File: src/rtl/change_logger_if.sv
// change_logger_if
//   Groups the monitored-bus inputs and the event-FIFO read side of
//   change_logger into one bundle.
//
//   Signals
//     din        producer -> logger   monitored value
//     en         producer -> logger   logging enable
//     clear      producer -> logger   clears the sticky overflow flag
//     out_ready  consumer -> logger   consumer accepts the head entry
//     out_valid  logger -> consumer   FIFO non-empty, head entry presented
//     out_data   logger -> consumer   logged value of the head entry
//     out_ts     logger -> consumer   timestamp of the head entry
//     level      logger -> consumer   number of stored entries
//     overflow   logger -> consumer   sticky flag, an event was dropped
//
//   Modports
//     slave   the logger side (change_logger)
//     master  the environment side (producer + consumer)
interface change_logger_if #(
    parameter int DATA_W = 3,
    parameter int DEPTH  = 4,
    parameter int TS_W   = 8
);
    localparam int LVL_W = $clog2(DEPTH) + 1;

    logic [DATA_W-1:0] din;
    logic              en;
    logic              clear;
    logic              out_ready;
    logic              out_valid;
    logic [DATA_W-1:0] out_data;
    logic [TS_W-1:0]   out_ts;
    logic [LVL_W-1:0]  level;
    logic              overflow;

    modport slave (
        input  din,
        input  en,
        input  clear,
        input  out_ready,
        output out_valid,
        output out_data,
        output out_ts,
        output level,
        output overflow
    );

    modport master (
        output din,
        output en,
        output clear,
        output out_ready,
        input  out_valid,
        input  out_data,
        input  out_ts,
        input  level,
        input  overflow
    );
endinterface

File: src/rtl/change_logger.sv
// change_logger
//   Watches a DATA_W-wide bus and, whenever it changes while logging is
//   enabled, stores {new value, timestamp} in a small FIFO. The timestamp
//   is a free-running TS_W-bit cycle counter; the value recorded is the
//   counter as it stood just before the edge that saw the change.
//   When the FIFO is full and nothing is popped on the same edge, the
//   event is dropped and a sticky overflow flag is raised.
//
//   Ports
//     clk    single clock, all state on the rising edge
//     rst_n  asynchronous active-low reset
//     bus    change_logger_if.slave (din/en/clear/out_ready in;
//            out_valid/out_data/out_ts/level/overflow out)
//
//   DEPTH must be a power of two >= 2 so the pointers wrap naturally.
module change_logger #(
    parameter int DATA_W = 3,
    parameter int DEPTH  = 4,
    parameter int TS_W   = 8
) (
    input  logic            clk,
    input  logic            rst_n,
    change_logger_if.slave  bus
);
    localparam int AW    = $clog2(DEPTH);
    localparam int LVL_W = AW + 1;
    localparam int ENT_W = DATA_W + TS_W;

    logic [TS_W-1:0]   ts;
    logic [DATA_W-1:0] prev;
    logic [AW-1:0]     wr_ptr;
    logic [AW-1:0]     rd_ptr;
    logic [LVL_W-1:0]  level;
    logic              overflow;
    logic [ENT_W-1:0]  mem [DEPTH];

    logic              change;
    logic              full;
    logic              not_empty;
    logic              pop;
    logic              push;
    logic              drop;
    logic [ENT_W-1:0]  head;

    assign change    = bus.en && (bus.din != prev);
    assign not_empty = (level != '0);
    assign full      = (level == LVL_W'(DEPTH));
    assign pop       = not_empty && bus.out_ready;
    // A pop on the same edge frees the slot, so a full FIFO still accepts.
    assign push      = change && (!full || pop);
    assign drop      = change && full && !pop;

    always_ff @(posedge clk or negedge rst_n) begin
        if (!rst_n) begin
            ts       <= '0;
            prev     <= '0;
            wr_ptr   <= '0;
            rd_ptr   <= '0;
            level    <= '0;
            overflow <= 1'b0;
        end else begin
            ts   <= ts + TS_W'(1);
            prev <= bus.din;
            if (push) begin
                wr_ptr <= wr_ptr + AW'(1);
            end
            if (pop) begin
                rd_ptr <= rd_ptr + AW'(1);
            end
            case ({push, pop})
                2'b10:   level <= level + LVL_W'(1);
                2'b01:   level <= level - LVL_W'(1);
                default: level <= level;
            endcase
            // Set has priority over clear so a drop is never lost.
            if (drop) begin
                overflow <= 1'b1;
            end else if (bus.clear) begin
                overflow <= 1'b0;
            end
        end
    end

    // Storage needs no reset: outputs are masked while the FIFO is empty.
    always_ff @(posedge clk) begin
        if (push) begin
            mem[wr_ptr] <= {bus.din, ts};
        end
    end

    assign head = mem[rd_ptr];

    assign bus.out_valid = not_empty;
    assign bus.out_data  = not_empty ? head[TS_W +: DATA_W] : '0;
    assign bus.out_ts    = not_empty ? head[TS_W-1:0]       : '0;
    assign bus.level     = level;
    assign bus.overflow  = overflow;
endmodule

File: src/flat_wrapper.sv
// flat-port wrapper written by rule: the top's interface ports become plain ports
module change_logger_flat 
#(
    parameter int DATA_W = 3,
    parameter int DEPTH  = 4,
    parameter int TS_W   = 8
)
  (clk, rst_n, bus_din, bus_en, bus_clear, bus_out_ready, bus_out_valid, bus_out_data, bus_out_ts, bus_level, bus_overflow);
  change_logger_if #(.DATA_W(DATA_W), .DEPTH(DEPTH), .TS_W(TS_W)) bus_i ();
  input  logic clk;
  input  logic rst_n;
  input wire logic [$bits(bus_i.din)-1:0] bus_din;
  input wire logic [$bits(bus_i.en)-1:0] bus_en;
  input wire logic [$bits(bus_i.clear)-1:0] bus_clear;
  input wire logic [$bits(bus_i.out_ready)-1:0] bus_out_ready;
  output wire logic [$bits(bus_i.out_valid)-1:0] bus_out_valid;
  output wire logic [$bits(bus_i.out_data)-1:0] bus_out_data;
  output wire logic [$bits(bus_i.out_ts)-1:0] bus_out_ts;
  output wire logic [$bits(bus_i.level)-1:0] bus_level;
  output wire logic [$bits(bus_i.overflow)-1:0] bus_overflow;
  assign bus_i.din = bus_din;
  assign bus_i.en = bus_en;
  assign bus_i.clear = bus_clear;
  assign bus_i.out_ready = bus_out_ready;
  assign bus_out_valid = bus_i.out_valid;
  assign bus_out_data = bus_i.out_data;
  assign bus_out_ts = bus_i.out_ts;
  assign bus_level = bus_i.level;
  assign bus_overflow = bus_i.overflow;
  change_logger #(.DATA_W(DATA_W), .DEPTH(DEPTH), .TS_W(TS_W)) u_core (.clk(clk), .rst_n(rst_n), .bus(bus_i));
endmodule
File: config.mk
export PLATFORM = asap7
export DESIGN_NAME = change_logger_flat
export DESIGN_NICKNAME = d
export VERILOG_FILES = /design/src/rtl/change_logger_if.sv /design/src/rtl/change_logger.sv /design/src/flat_wrapper.sv
export SDC_FILE = /design/constraint.sdc
export NUM_CORES = 1
export LEC_CHECK = 0
export BUFFER_PORTS_ARGS = -buffer_cell BUFx2_ASAP7_75t_R
export CORE_UTILIZATION = 40
export CORNER = BC
export CTS_CLUSTER_SIZE = 25
export DETAILED_ROUTE_END_ITERATION = 8
export PLACE_DENSITY_LB_ADDON = 0.25
export SYNTH_ARGS = -nofsm -noshare
export SYNTH_HDL_FRONTEND = slang
export SYNTH_SLANG_ARGS = --single-unit
export TNS_END_PERCENT = 1
File: constraint.sdc
# times in ps, capacitances in fF
create_clock -name clk -period 180 [get_ports clk]
set_clock_uncertainty 15 [all_clocks]
set_input_delay 0 -clock clk [delete_from_list [all_inputs] [get_ports clk]]
set_output_delay 0 -clock clk [all_outputs]
set_load 0.5 [all_outputs]
File: asap7_excerpts/config.mk
# Excerpt of asap7/config.mk
# The design's config.mk overrides what is set with ?=.
export DONT_USE_CELLS          = *x1p*_ASAP7* *xp*_ASAP7*
export DONT_USE_CELLS          += SDF* ICG*
export MIN_ROUTING_LAYER       ?= M2
export MIN_CLK_ROUTING_LAYER   ?= M4
export MAX_ROUTING_LAYER       ?= M7
File: asap7_excerpts/tech.lef
# Excerpt of asap7/lef/asap7_tech_1x_201209.lef
LAYER M2
  TYPE ROUTING ;
  DIRECTION HORIZONTAL ;
  WIDTH 0.018 ;
  PITCH 0.045 0.036 ;
END M2
LAYER M3
  TYPE ROUTING ;
  DIRECTION VERTICAL ;
  PITCH 0.036 ;
  WIDTH 0.018 ;
END M3
LAYER M4
  TYPE ROUTING ;
  DIRECTION HORIZONTAL ;
  PITCH 0.048 ;
  WIDTH 0.024 ;
END M4
LAYER M5
  TYPE ROUTING ;
  DIRECTION VERTICAL ;
  PITCH 0.048 ;
  WIDTH 0.024 ;
END M5
LAYER M6
  TYPE ROUTING ;
  DIRECTION HORIZONTAL ;
  PITCH 0.064 ;
  WIDTH 0.032 ;
END M6
LAYER M7
  TYPE ROUTING ;
  DIRECTION VERTICAL ;
  PITCH 0.064 ;
  WIDTH 0.032 ;
  TYPE ROUTING ;
  DIRECTION VERTICAL ;
END M7
# Excerpt of asap7/lef/asap7sc7p5t_28_R_1x_220121a.lef
SITE asap7sc7p5t
  CLASS CORE ;
  SIZE 0.054 BY 0.270 ;
END asap7sc7p5t
File: asap7_excerpts/setRC.tcl
# Excerpt of asap7/setRC.tcl
# kohm/um and fF/um, for estimates until the routed wires are extracted.
set_layer_rc -layer M2 -resistance 4.62311E-02 -capacitance 1.84542E-01
set_layer_rc -layer M3 -resistance 3.63251E-02 -capacitance 1.53955E-01
set_layer_rc -layer M4 -resistance 2.03083E-02 -capacitance 1.89434E-01
set_layer_rc -layer M5 -resistance 1.93005E-02 -capacitance 1.71593E-01
set_layer_rc -layer M6 -resistance 1.18619E-02 -capacitance 1.76146E-01
set_layer_rc -layer M7 -resistance 1.25311E-02 -capacitance 1.47030E-01
set_wire_rc -signal -resistance 3.23151E-02 -capacitance 1.73323E-01
set_wire_rc -clock -resistance 5.13971E-02 -capacitance 1.44549E-01
File: asap7_excerpts/cells.lib
/* Parts of the Liberty data used for synthesis and timing (excerpt, values as in the source).
   Cells: for some kinds of gate, the type with the most total area after synthesis of the first
   run. It also covers part of the worst setup path after layout of the first run. Delay tables are
   given for some arcs of that path. Where several tables fit an arc's edges, the slowest sets its
   delay; tables that set no delay on this path are left out. Units and nominal conditions, the same
   in each file, are given once. Everything else is left out. */
/* asap7/lib/NLDM/asap7sc7p5t_AO_RVT_FF_nldm_211120.lib.gz */
library (asap7sc7p5t_AO_RVT_FF_nldm_211120) {
  delay_model : table_lookup;
  capacitive_load_unit (1,ff);
  leakage_power_unit : "1pW";
  time_unit : "1ps";
  voltage_unit : "1V";
  nom_temperature : 0;
  nom_voltage : 0.77;
  operating_conditions (PVT_0P77V_0C) {
    process : 1;
    temperature : 0;
    voltage : 0.77;
  }
  cell (AOI21x1_ASAP7_75t_R) {
    area : 0.11664;
    leakage_power () {
      value : 80.7926;
    }
    pin (Y) {
      direction : output;
      function : "(!A1 * !B) + (!A2 * !B)";
      max_capacitance : 23.04;
    }
    pin (A1) {
      direction : input;
      capacitance : 1.23979;
      rise_capacitance : 1.22328;
      fall_capacitance : 1.23979;
    }
    pin (A2) {
      direction : input;
      capacitance : 1.08977;
      rise_capacitance : 1.08884;
      fall_capacitance : 1.08977;
    }
    pin (B) {
      direction : input;
      capacitance : 1.24162;
      rise_capacitance : 1.24162;
      fall_capacitance : 1.23913;
    }
  }
}
/* asap7/lib/NLDM/asap7sc7p5t_OA_RVT_FF_nldm_211120.lib.gz */
library (asap7sc7p5t_OA_RVT_FF_nldm_211120) {
  lu_table_template (delay_template_7x7_x1) {
    variable_1 : input_net_transition;
    variable_2 : total_output_net_capacitance;
  }
  cell (OA211x2_ASAP7_75t_R) {
    area : 0.11664;
    pin (Y) {
      direction : output;
      function : "(A1 * B * C) + (A2 * B * C)";
      max_capacitance : 92.16;
      timing () {
        related_pin : "B";
        timing_sense : positive_unate;
        timing_type : combinational;
        when : "(A1 * A2 * C)";
        cell_fall (delay_template_7x7_x1) {
          index_1 ("5, 10, 20, 40, 80, 160, 320");
          index_2 ("1.44, 2.88, 5.76, 11.52, 23.04, 46.08, 92.16");
          values ( \
            "25.5709, 28.4498, 33.0229, 40.6906, 54.6497, 81.6411, 135.344", \
            "27.1545, 30.0301, 34.6137, 42.2793, 56.2518, 83.2508, 136.919", \
            "30.2822, 33.1619, 37.7473, 45.4664, 59.4371, 86.4662, 140.152", \
            "37.2423, 40.0897, 44.6696, 52.339, 66.1468, 93.1346, 146.809", \
            "48.6831, 51.7503, 56.5542, 64.3494, 78.3568, 105.297, 158.872", \
            "65.2794, 68.6959, 73.9071, 82.1731, 96.3258, 123.216, 176.919", \
            "90.0987, 93.9446, 99.7867, 108.586, 123.282, 150.49, 204.032" \
          );
        }
      }
    }
    pin (A1) {
      direction : input;
      capacitance : 0.541166;
      rise_capacitance : 0.536639;
      fall_capacitance : 0.541166;
    }
    pin (A2) {
      direction : input;
      capacitance : 0.570419;
      rise_capacitance : 0.570067;
      fall_capacitance : 0.570419;
    }
    pin (B) {
      direction : input;
      capacitance : 0.437017;
      rise_capacitance : 0.437017;
      fall_capacitance : 0.430291;
    }
    pin (C) {
      direction : input;
      capacitance : 0.447261;
      rise_capacitance : 0.447261;
      fall_capacitance : 0.439142;
    }
  }
}
/* asap7/lib/NLDM/asap7sc7p5t_SIMPLE_RVT_FF_nldm_211120.lib.gz */
library (asap7sc7p5t_SIMPLE_RVT_FF_nldm_250407) {
  cell (AND4x1_ASAP7_75t_R) {
    area : 0.10206;
    cell_leakage_power : 60.849;
    leakage_power () {
      value : 60.849;
    }
    pin (Y) {
      direction : output;
      function : "(A * B * C * D)";
      max_capacitance : 46.08;
    }
    pin (A) {
      direction : input;
      capacitance : 0.65759;
      rise_capacitance : 0.656388;
      fall_capacitance : 0.65759;
    }
    pin (B) {
      direction : input;
      capacitance : 0.613859;
      rise_capacitance : 0.613859;
      fall_capacitance : 0.603316;
    }
    pin (C) {
      direction : input;
      capacitance : 0.612111;
      rise_capacitance : 0.612111;
      fall_capacitance : 0.600632;
    }
    pin (D) {
      direction : input;
      capacitance : 0.630056;
      rise_capacitance : 0.630056;
      fall_capacitance : 0.617848;
    }
  }
}
/* asap7/lib/NLDM/asap7sc7p5t_SEQ_RVT_FF_nldm_220123.lib */
library (asap7sc7p5t_SEQ_RVT_FF_nldm_220123) {
  lu_table_template (delay_template_7x7) {
    variable_1 : input_net_transition;
    variable_2 : total_output_net_capacitance;
  }
  cell (DFFASRHQNx1_ASAP7_75t_R) {
    area : 0.37908;
    pin (QN) {
      direction : output;
      function : "IQN";
      max_capacitance : 46.08;
      timing () {
        related_pin : "CLK";
        timing_sense : non_unate;
        timing_type : rising_edge;
        cell_rise (delay_template_7x7) {
          index_1 ("5, 10, 20, 40, 80, 160, 320");
          index_2 ("0.72, 1.44, 2.88, 5.76, 11.52, 23.04, 46.08");
          values ( \
            "36.9439, 40.4758, 46.3054, 55.9834, 72.4464, 103.23, 163.707", \
            "38.459, 42.001, 47.8334, 57.5094, 74.0094, 104.727, 165.441", \
            "41.1668, 44.7092, 50.5411, 60.2201, 76.7139, 107.432, 168.159", \
            "45.1073, 48.6359, 54.4694, 64.1477, 80.6348, 111.372, 172.001", \
            "50.24, 53.786, 59.6159, 69.2883, 85.7843, 116.456, 177.253", \
            "56.9003, 60.432, 66.263, 75.9417, 92.3965, 123.158, 183.723", \
            "64.9872, 68.507, 74.3301, 83.9773, 100.474, 131.281, 191.669" \
          );
        }
      }
    }
    pin (CLK) {
      direction : input;
      capacitance : 0.503152;
      rise_capacitance : 0.503152;
      fall_capacitance : 0.502958;
    }
    pin (D) {
      direction : input;
      capacitance : 0.623429;
      rise_capacitance : 0.623429;
      fall_capacitance : 0.620511;
    }
    pin (RESETN) {
      direction : input;
      capacitance : 0.802909;
      rise_capacitance : 0.802909;
      fall_capacitance : 0.800303;
    }
    pin (SETN) {
      direction : input;
      capacitance : 1.16446;
      rise_capacitance : 1.16211;
      fall_capacitance : 1.16446;
    }
    ff (IQN,IQNN) {
      clear : "!SETN";
      clocked_on : "CLK";
      next_state : "!D";
      preset : "!RESETN";
    }
  }
  cell (DFFHQNx1_ASAP7_75t_R) {
    area : 0.2916;
    leakage_power () {
      value : 150.698;
    }
    pin (QN) {
      direction : output;
      function : "IQN";
      max_capacitance : 46.08;
    }
    pin (CLK) {
      direction : input;
      capacitance : 0.52201;
      rise_capacitance : 0.517449;
      fall_capacitance : 0.52201;
    }
    pin (D) {
      direction : input;
      capacitance : 0.62135;
      rise_capacitance : 0.62135;
      fall_capacitance : 0.619256;
    }
    ff (IQN,IQNN) {
      clocked_on : "CLK";
      next_state : "!D";
    }
  }
}
# After elaboration in Yosys (flattened, before gate mapping)
# Memories as Yosys holds them, arrays and structs flattened.
# Index checks and enable logic that the tools add are counted.
# classes
n_addsub	5
n_eq_ne	4
mux	7
reduce_logical	11
# op_table
cell	count
$add A8 B1 Y8 const B	1
$mux W8	1
$pmux W3 S2	1
$logic_and A1 B1 Y1	5
$add A2 B1 Y2 const B	2
$mux W1	4
$reduce_bool A2 Y1	2
$add A3 B1 Y3 const B	1
$eq A3 B3 Y1 const B	1
$mux W3	1
$ne A3 B3 Y1	1
$reduce_bool A3 Y1	1
$sub A3 B1 Y3 const B	1
$eq A2 B1 Y1 const B	1
$eq A2 B2 Y1 const B	1
$logic_not A1 Y1	2
$logic_or A1 B1 Y1	1
# totals
regBits	19
ramBits	44
output_inout_bits	16
memories	1
# mem_list
memory	depth	word_bits	rd	rd_ports_with_merged_regs	write_ports	line	text
u_core.mem	4	11	1	0	1	change_logger.sv:35	logic [ENT_W-1:0] mem [DEPTH];

# Depth between registers and ports, before layout
# Gate-level depths: netlist of the first run.
# depth
depth_word	6
depth_mapped	7
mapped_depth_nobuf	4

# Worst setup path before layout of the first run
# Ideal clock, no wire load.
# synth_timing
kind	reg2reg
start	register u_core.ts[0]
end	register u_core.ts[7]
setup_time_ps	14.7
t_arrival_ps	168.9
slack_ps	-18.6
path_stages_with_launch	6
n_path_buf	1
period_less_slack_ps	198.6
path_cell_list	DFFASRHQNx1 BUFx3 OR3x1 OR3x1 OR3x1 XOR2x2
# synth_between
elab_chain_cells	1
# synth_lines
item	line	text
from (decl)	change_logger.sv:29	logic [TS_W-1:0] ts;
from (signal assigned)	change_logger.sv:62	ts <= ts + TS_W'(1);
$add A8 B1 Y8	change_logger.sv:62	
# Every way passes these cells.
# A chain may end at the register's enable or synchronous reset.

# Worst setup path in the final report of the first run
# layout_timing
start	register u_core.rd_ptr[0]
end	output port bus_out_ts[1]
# layout_between
elab_chain_cells	2
# layout_lines
item	line	text
from (decl)	change_logger.sv:32	logic [AW-1:0] rd_ptr;
from (signal assigned)	change_logger.sv:68	rd_ptr <= rd_ptr + AW'(1);
$mem_v2 Z4 W11	-	
$mux W8	change_logger.sv:95	assign bus.out_ts = not_empty ? head[TS_W-1:0] : '0;
to (decl)	flat_wrapper.sv:18	output wire logic [$bits(bus_i.out_ts)-1:0] bus_out_ts;
# Every way passes these cells.

# The excerpt's cells in the synthesized netlist of the first run
# synth_cells_by_type
lib_cell	count	total_area_um2
DFFHQNx1	44	12.830
DFFASRHQNx1	19	7.203
AND4x1	45	4.593
AOI21x1	34	3.966
OA211x2	24	2.799
types not in the excerpt (28)	175	16.621
all cells	341	48.012

# Slew, load and delay along the final worst setup path of the first run
# Extracted parasitics: loads include the wires, and delays are computed at the effective capacitance, not at the whole load.
# layout_path_start
kind	reg2out
launch_clock_arrival_ps	46.0
# layout_arcs
lib_cell	pins	edges	input_wire_delay_ps	in_slew_ps	output_load_fF	cell_delay_ps
DFFASRHQNx1	CLK to QN	rise to rise	0.0	16.5	1.38	43.5
BUFx6f	A to Y	rise to rise	0.1	17.9	10.44	17.7
BUFx12f	A to Y	rise to rise	1.7	16.3	13.83	16.2
NAND2x1	A to Y	rise to fall	3.2	15.9	0.56	6.8
OA211x2	B to Y	fall to fall	0.0	9.1	0.65	25.3
OA21x2	A1 to Y	fall to fall	0.0	9.2	0.61	16.4
BUFx2	A to Y	fall to fall	0.0	5.9	0.69	12.5
# layout_capture
t_arrival_ps	189.8
required_time_ps	165.0
slack_ps	-24.8

==> results.cfg, run 1 <==
[timing]
setup_viol = 58
tightest_slew_ps = 66.53
fmax_mhz = 4884
fin_crit_sh = 1.138
rsz0062_at_grt = yes
setup_tns_ps = -651.6
slew_violations = 0
period_minus_slack_ps = 204.8
hold_viol = 0
relSlewSlack = 0.7921
worst_slack_ps = -24.77

[power]
pwr-share-comb = 0.466
p_int_mw = 1.978
powerDensity_nw_per_um2 = 49560
power.static_leakage_nw = 36.36
p_sw_frac = 0.3289
pwr-share-seq = 0.351
switchingPower_mw = 0.9699
total_power_mw = 2.948
peakVddDrop_mv = 25.19
p_clk_frac = 0.183

[yosys]
yosysSeqAreaShare = 0.4172
synth_common_cells = AND4x1 (45), DFFHQNx1 (44), INVx1 (37), AOI21x1 (34), NAND2x1 (25)
synthCells = 341
synth_area_um2 = 48.01
synth.area.top_cells = DFFHQNx1 (27%), DFFASRHQNx1 (15%), AND4x1 (9.6%), AOI21x1 (8.3%), OA211x2 (5.8%)
synth_area_leader_cell = DFFHQNx1
ys_ff_latch = 63
yosysWarnings = 1
synth.avg_cell_area_um2 = 0.1408
synth_cell_types = 33
yosysTopAreaCellShare = 0.2672
async_flop_share = 0.3016
synth.most_common_cell = AND4x1
synthFlopType = DFFHQNx1

[clock_network]
numCtsBuffers = 9
clock-sinks = 63
clk_pin_slew_worst_paths_ps = 17
clock_latency_ps = 47
clock-root-buffer = BUFx4
clockBufferDepth = 2
cts_tree = done
htreeDepth = 3

[critical_path]
worst-path-max-fanout = 11
slowest_stage = DFFASRHQNx1
cp_data_arrival_time_ps = 190
crit_chain = BUFx6f > BUFx12f > NAND2x1 > OA211x2 > OA21x2 > BUFx2
crit_buf_inv = 3
crit_required_ps = 165
cp-end-kind = output port
slowest_delay_ps = 43
critPathTopFamily = buffers and inverters
critPathKind = reg2out
startpoint_type = flip-flop

[placement]
dp_worst_setup_slack_ps = -15.37
place_congestion = 0.5264
hpwl_um = 668.2
numPortBuffers = 23

[global_route]
grt_pass1_wl_mm = 1.523
grt_max_degree = 28
grt_util_all_layers = 0.07237
grt_pass1_vias = 3175
grt.overflow.total = 0

[drt]
dr.pass1.iters = 5
ant_nets = 0
m4_length_um = 67
drc = 0
wl_per_cell_um = 1.789
dr_wl_m3_um = 459
drt_iter0_drc = 99
wl_m2_um = 376
num_vias = 3425
routed_wl_um = 932
avgViaCountPerCell = 6.574

[cells_and_area]
layout.nets = 444
diodes = 0
syn_to_final_growth_pct = 23.90
fin_util = 0.5050
drive_gt1_frac = 0.4195

[status]
outcome = finished with violations
violations = setup timing

[die]
dieArea_um2 = 167.8
fp.dieW_um = 12.96
ios = 24
fp.dieH_um = 12.96
initial_core_util = 0.4076
row_count = 40
core_region_area_um2 = 117.8

[run]
maxCapViolCount = 0

[worst_hold_path]
hold_class = in2async
## flip-flops by register name, indices dropped and copies added (netlist names)
name,count
u_core.ts,8
u_core.prev,3
u_core.bus.overflow,1
u_core.rd_ptr,2
u_core.mem,44
u_core.bus.level,3
u_core.wr_ptr,2
## path summary, 6_finish.rpt
check | cells after the start | slack, ps | end | from
min in group clk | 6 | 5 | u_core.prev[1] | bus_din[1]
worst min register to register | 1 | 21 | u_core.mem[3][0] | u_core.mem[3][0]
max in group asynchronous | 6 | 131 | u_core.ts[6] | rst_n
worst max-delay path | 6 | -25 | bus_out_ts[1] | u_core.rd_ptr[0]
worst min-delay path | 6 | 2 | u_core.prev[0] | rst_n
worst max register to register | 5 | -18 | u_core.wr_ptr[1] | u_core.prev[1]
## routing by layer
metal	global-route usage	up-vias	part of all wire
M1	-	1346	-
M2	0.1671	1895	0.40
M3	0.1427	156	0.49
M4	0.02058	28	0.072
M5	0.02373	0	0.030
M6	0	0	0
M7	0	-	0
## layout by cell type, fill, tap and decap left out, types with 3 or more instances in the layout
master        n
AOI21x1      34
INVx3         3
AND2x2        6
OA211x2      24
DFFASRHQNx1  19
NAND2x1      25
BUFx4         9
BUFx6f       15
OAI21x1       4
OA21x2       12
XNOR2x2       3
INVx1        35
AO21x1        7
NOR2x1        6
AO21x2        7
OR3x1         7
BUFx3        34
XNOR2x1       3
AND4x1       45
DFFHQNx1     44
TIEHIx1      19
XOR2x2        7
BUFx2        49
AND3x1        5
NAND3x2       3
## power by group through the flow
stage               combinational (mW)  clock (mW)  sequential [mW]
floorplan                         1.02           0             1.04
global placement                  1.26           0             1.06
detailed placement                1.27           0             1.06
CTS                               1.38       0.546             1.04
global route                      1.44       0.564             1.05
finish                            1.37       0.540             1.04
## tightest hold or removal path, stage by stage
cell,delay [ps]
BUFx2,10
BUFx2,11
BUFx2,11
BUFx2,11
BUFx2,11
BUFx2,31
## through the flow
step	instance area, um^2	std cells	hold slack (ps)
after global routing	59.49	521	3.461
after floorplan	48.80	359	-31.90
after detailed placement	54.06	472	-8.692
after global placement	54.06	472	-8.467
after CTS	59.47	521	1.684
final	59.49	521	2.055
## area by class of cell
class                           count  area (um^2)
Clock inverter                      2       0.1458
Timing Repair Buffer              100        9.258
Fill cell                         595        58.32
Clock buffer                       14        2.260
Multi-Input combinational cell    206        22.96
Tap cell                           80        2.333
Sequential cell                    63        20.03
Tie cell                           19       0.8311
Inverter                           37        1.662
## what timing repair did
item	4_1_cts	5_1_grt
cloned	3	0
setup buffers	1	0
resized for setup	14	1
endpoints found under the setup margin	58	59
hold buffers	29	0
endpoints found under the hold margin	41	0
pin swaps	8	3
## cell families after synthesis
group           after synthesis  synth area share
flops                        63            0.4172
simple gates                101            0.2135
xor+xnor                     13           0.04434
other cells                   1         0.0009110
compound gates               92            0.2205
buf+inv                      71            0.1036
Power figures use the tool's default switching activity.
==> inputs of run 2 (changes only) <==
Settings changed: ABC_AREA set to 1, SLEW_MARGIN set to 5.
==> results.cfg, run 2 <==
[cells_and_area]
layout.nets = 443
final_common_cell = BUFx2
final_cell_mix = BUFx2 (63), OAI21x1 (54), AO21x1 (50), DFFHQNx1 (44), INVx1 (43)
fin_util = 0.5256
syn_to_final_growth_pct = 27.29
reg_top3 = u_core.mem: 44 flops, u_core.ts: 8 flops
n_fill_cell = 558
drive_gt1_frac = 0.3682
regMostFlops = u_core.mem
multi_input_area_um2 = 21.32
regArea_um2 = 20.03
largest_reg_flops = 44
diodes = 0

[power]
pwr-share-seq = 0.338
powerDensity_nw_per_um2 = 49860
p_sw_frac = 0.3727
pwr-share-comb = 0.534
peakVddDrop_mv = 13.92
switchingPower_mw = 1.055
p_clk_frac = 0.128
p_int_mw = 1.776
power.static_leakage_nw = 32.29

[global_route]
grt_util_all_layers = 0.06960
grt_pass1_wl_mm = 1.423
grt_max_degree = 24
grt_pass1_vias = 2980
grt.overflow.total = 0

[placement]
hpwl_um = 603.5
numPortBuffers = 23
dp_worst_setup_slack_ps = -24.15
place_congestion = 0.5440

[yosys]
synth.area.top_cells = DFFHQNx1 (29%), DFFASRHQNx1 (16%), OAI21x1 (14%), AO21x1 (9.8%), NAND2x1 (5.3%)
synthCells = 324
synth_cell_types = 24
synth_common_cells = OAI21x1 (54), AO21x1 (50), DFFHQNx1 (44), INVx1 (44), NAND2x1 (27)
synth_area_leader_cell = DFFHQNx1
synthFlopType = DFFHQNx1
ys_ff_latch = 63
async_flop_share = 0.3016
synth.avg_cell_area_um2 = 0.1377
yosysTopAreaCellShare = 0.2876
synth.most_common_cell = OAI21x1
yosysSeqAreaShare = 0.4490
synth_area_um2 = 44.62
yosysWarnings = 1

[clock_network]
clockBufferDepth = 2
clock-sinks = 63
numCtsBuffers = 9
cts_tree = done
clk_pin_slew_worst_paths_ps = 24
clock_latency_ps = 46
htreeDepth = 3
clock-root-buffer = BUFx2

[timing]
setup_viol = 61
worst_slack_ps = -21.47
whs_ps = 2.420
hold_viol = 0
fmax_mhz = 4963
rsz0062_at_grt = yes
period_minus_slack_ps = 201.5
fin_crit_sh = 1.119
slew_violations = 0
relSlewSlack = 0.7783
tightest_slew_ps = 70.94

[critical_path]
crit_required_ps = 165
worst-path-max-fanout = 23
cp-end-kind = output port
cp_data_arrival_time_ps = 186
critPathKind = reg2out
startpoint_type = flip-flop

[run]
maxCapViolCount = 0

[drt]
avgViaCountPerCell = 6.054
ant_nets = 0
dr.pass1.iters = 3
drt_iter0_drc = 32
routed_wl_um = 871
drc = 0
wl_per_cell_um = 1.688
num_vias = 3124

[die]
fp.dieH_um = 12.56
fp.dieW_um = 12.56
row_count = 38
core_region_area_um2 = 108.0
dieArea_um2 = 157.8
ios = 24
initial_core_util = 0.4130

[worst_hold_path]
hold_class = in2async

[status]
outcome = finished with violations
violations = setup timing
[run 2: cell count changes in the layout (fill, tap and decap cells not counted), moves of 7 or more]
| cell | change |
|---|---|
| OAI21x1 | +50 |
| AO21x1 | +43 |
| BUFx4 | -9 |
| OR3x1 | -7 |
| INVx1 | +8 |
| OA211x2 | -24 |
| BUFx2 | +14 |
| AO21x2 | -7 |
| AND4x1 | -45 |
| XOR2x2 | +7 |
| AOI21x1 | -21 |
[run 2: cells by family after synthesis]
kind of cell,after synthesis,synth area share
other,1,0.0009804
and+or+nand+nor,45,0.09608
xor gates and xnor gates,16,0.05752
DFF,63,0.4490
AOI/OAI and AO/OA,134,0.3131
buffers and inverters,65,0.08333
[run 2: repair_timing]
item / CTS / global route
setup buffers: 2 / 0
pin swaps: 7 / 9
cloned: 1 / 0
hold buffers: 30 / 0
gates resized for setup: 19 / 1
endpoints found under the hold margin: 60 / 0
setup endpoints to repair: 62 / 62
[run 2: final cells by class]
cell class	count	share of cell area
multi-input combinational	196	0.3754
sequential	63	0.3528
timing repair buffer	102	0.1579
tap	76	0.03902
inverter	44	0.03415
clock buffer	14	0.02362
tie	19	0.01463
clock inverter	2	0.002567
[run 2: critical path, cell delays in order (launching register included)]
cell	delay, ps
DFFASRHQNx1	52
BUFx6f	24
AO21x1	19
AO21x1	18
AOI21x1	8
BUFx2	14
[run 2: metrics by stage]
step / cells / setup TNS [ps] / instance area (um^2) / power [mW]
final: 516 / -1010 / 56.79 / 2.832
after global routing: 516 / -1389 / 56.79 / 2.932
after CTS: 516 / -979.2 / 56.76 / 2.847
after detailed placement: 467 / -794.8 / 51.96 / 2.415
after global placement: 467 / -758.1 / 51.96 / 2.405
after floorplan: 342 / -1740 / 45.40 / 2.065
[run 2: metal layers]
layer  wire, um  vias up  track usage
M1            -     1257            -
M3          436      112       0.1401
M7            0        -            0
M5           31        0      0.02875
M2          360     1722       0.1581
M4           42       33      0.01257
M6            0        0            0
[run 2: power groups by stage]
stage	Sequential, mW	Combinational (mW)	Clock (mW)
finish	0.957	1.51	0.363
global route	0.970	1.58	0.381
CTS	0.958	1.52	0.367
detailed placement	0.976	1.44	0
global placement	0.975	1.43	0
floorplan	0.967	1.10	0
[run 2: worst paths after layout]
kind / from / to / slack [ps] / cells after the start
min in group clk: bus_din[2] / u_core.prev[2] / 2 / 6
max: u_core.rd_ptr[1] / bus_out_ts[5] / -21 / 5
min reg2reg: u_core.bus.overflow / u_core.bus.overflow / 25 / 1
min: rst_n / u_core.bus.level[1] / 2 / 6
max reg2reg: u_core.prev[2] / u_core.mem[3][5] / -21 / 9
max in group asynchronous: rst_n / u_core.ts[4] / 127 / 6
==> inputs of run 3 (changes only) <==
Settings changed: CORE_ASPECT_RATIO set to 0.9, SETUP_SLACK_MARGIN set to 15.0, TNS_END_PERCENT 1 to unset.
==> results.cfg, run 3 (synthesis gave the netlist of run 2 again) <==
[cells_and_area]
final_cell_mix = OAI21x1 (54), BUFx3 (51), AO21x1 (50), BUFx2 (44), DFFHQNx1 (44)
fin_util = 0.5577
final_common_cell = OAI21x1
syn_to_final_growth_pct = 34.51
drive_gt1_frac = 0.4154
n_fill_cell = 576
regMostFlops = u_core.mem
layout.nets = 458
largest_reg_flops = 44
reg_top3 = u_core.mem: 44 flops, u_core.ts: 8 flops
diodes = 0

[global_route]
grt_util_all_layers = 0.07397
m2_usage = 0.1692
grt_pass1_vias = 3027
grt.overflow.total = 0
grt_pass1_wl_mm = 1.473
grt_use_m3 = 0.1474
busiest_layer = M2
grt_max_degree = 24
use_m4 = 0.02194

[drt]
routed_wl_um = 942
drt_iter0_drc = 29
drc = 0
dr.pass1.iters = 3
avgViaCountPerCell = 6.120
num_vias = 3225
ant_nets = 0
wl_per_cell_um = 1.787

[power]
power.static_leakage_nw = 36.65
peakVddDrop_mv = 18.97
p_int_mw = 1.933
switchingPower_mw = 1.089
pwr-share-comb = 0.548
p_clk_frac = 0.133
total_power_mw = 3.022
pwr-share-seq = 0.318
p_sw_frac = 0.3604
powerDensity_nw_per_um2 = 50350

[placement]
dp_worst_setup_slack_ps = -25.14
numPortBuffers = 23
place_congestion = 0.5455
hpwl_um = 607.2

[die]
ios = 24
fp.dieW_um = 13.13
fp.dieH_um = 12.02
core_region_area_um2 = 107.6
dieArea_um2 = 157.8
row_count = 36
initial_core_util = 0.4146

[critical_path]
r2r-start = u_core.prev[2]
cp_data_arrival_time_ps = 221
startpoint_type = flip-flop
crit_start = u_core.prev[2]
critPathKind = reg2reg
crit_required_ps = 199
worst-path-max-fanout = 6
cp-end-kind = flip-flop

[clock_network]
clk_pin_slew_worst_paths_ps = 16
clockBufferDepth = 2
clock-sinks = 63
clock-root-buffer = BUFx4
numCtsBuffers = 9
cts_tree = done
htreeDepth = 3
clock_latency_ps = 46

[timing]
hold_viol = 2
rsz0062_at_grt = yes
setup_viol = 63
setup_tns_ps = -1090
fmax_mhz = 4941
slew_violations = 0
worst_slack_ps = -22.38
fin_crit_sh = 1.124
relSlewSlack = 0.7730
period_minus_slack_ps = 202.4
tightest_slew_ps = 72.64
whs_ps = -0.7581

[status]
violations = hold timing, setup timing
outcome = finished with violations

[run]
maxCapViolCount = 0

[worst_hold_path]
hold_class = in2async
run 3: cell count changes in the layout (fill, tap and decap cells not counted), sizes merged:
| cell | previous run | this run |
|---|---|---|
| BUF | 116 | 134 |
| NAND2 | 30 | 29 |
| INV | 46 | 44 |
run 3: repair_timing:
item | in CTS | in global routing
pin swaps | 22 | 19
endpoints found under the hold margin | 41 | 0
cloned | 4 | 1
setup buffers | 8 | 7
endpoints found under the setup margin | 64 | 67
resized for setup | 40 | 11
hold buffers | 27 | 0
run 3: power groups by stage:
stage	registers (mW)	logic [mW]	clock network, mW
after global placement	0.976	1.46	0
after CTS	0.962	1.63	0.406
after floorplan	0.969	1.12	0
final	0.962	1.66	0.403
after global routing	0.973	1.73	0.423
after detailed placement	0.977	1.47	0
run 3: metrics by stage:
stage / cell area (um^2) / cells
2_1_floorplan: 46.04 / 342
3_3_place_gp: 52.58 / 464
3_5_place_dp: 52.58 / 464
4_1_cts: 58.80 / 519
5_1_grt: 60.01 / 527
6_report: 60.01 / 527
run 3: layout make-up:
cell class	instances	area, um^2	share of cell area
flip-flops and latches	63	20.03	0.3338
repair buffers	118	11.47	0.1912
well taps	72	2.100	0.03499
tie cells	19	0.8311	0.01385
multi-input cells	195	21.84	0.3639
inverters	44	2.012	0.03353
clock buffers	16	1.720	0.02867
run 3: critical path: stages, from the launching register on:
cell	delay (ps)
DFFASRHQNx1	45
XOR2x2	27
NAND2x1	7
OAI21x1	16
NOR2x2	23
NAND2x2	19
BUFx6f	18
OAI21x1	9
OAI21x1	7
run 3: final timing paths:
path,cells past startpoint,slack (ps),end
worst max-delay path,8,-22,u_core.mem[3][7]
worst min-delay path,6,-0.8,u_core.ts[3]
worst max register to register,8,-22,u_core.mem[3][7]
worst min register to register,1,24,u_core.bus.overflow
max in group asynchronous,6,127,u_core.prev[1]
min in group clk,6,2,u_core.prev[0]
run 3: layer usage:
| metal | wire [um] | vias up | part of all wire |
|---|---|---|---|
| M1 | - | 1284 | - |
| M2 | 386 | 1762 | 0.41 |
| M3 | 461 | 153 | 0.49 |
| M4 | 69 | 26 | 0.073 |
| M5 | 24 | 0 | 0.025 |
| M6 | 0 | 0 | 0 |
| M7 | 0 | - | 0 |
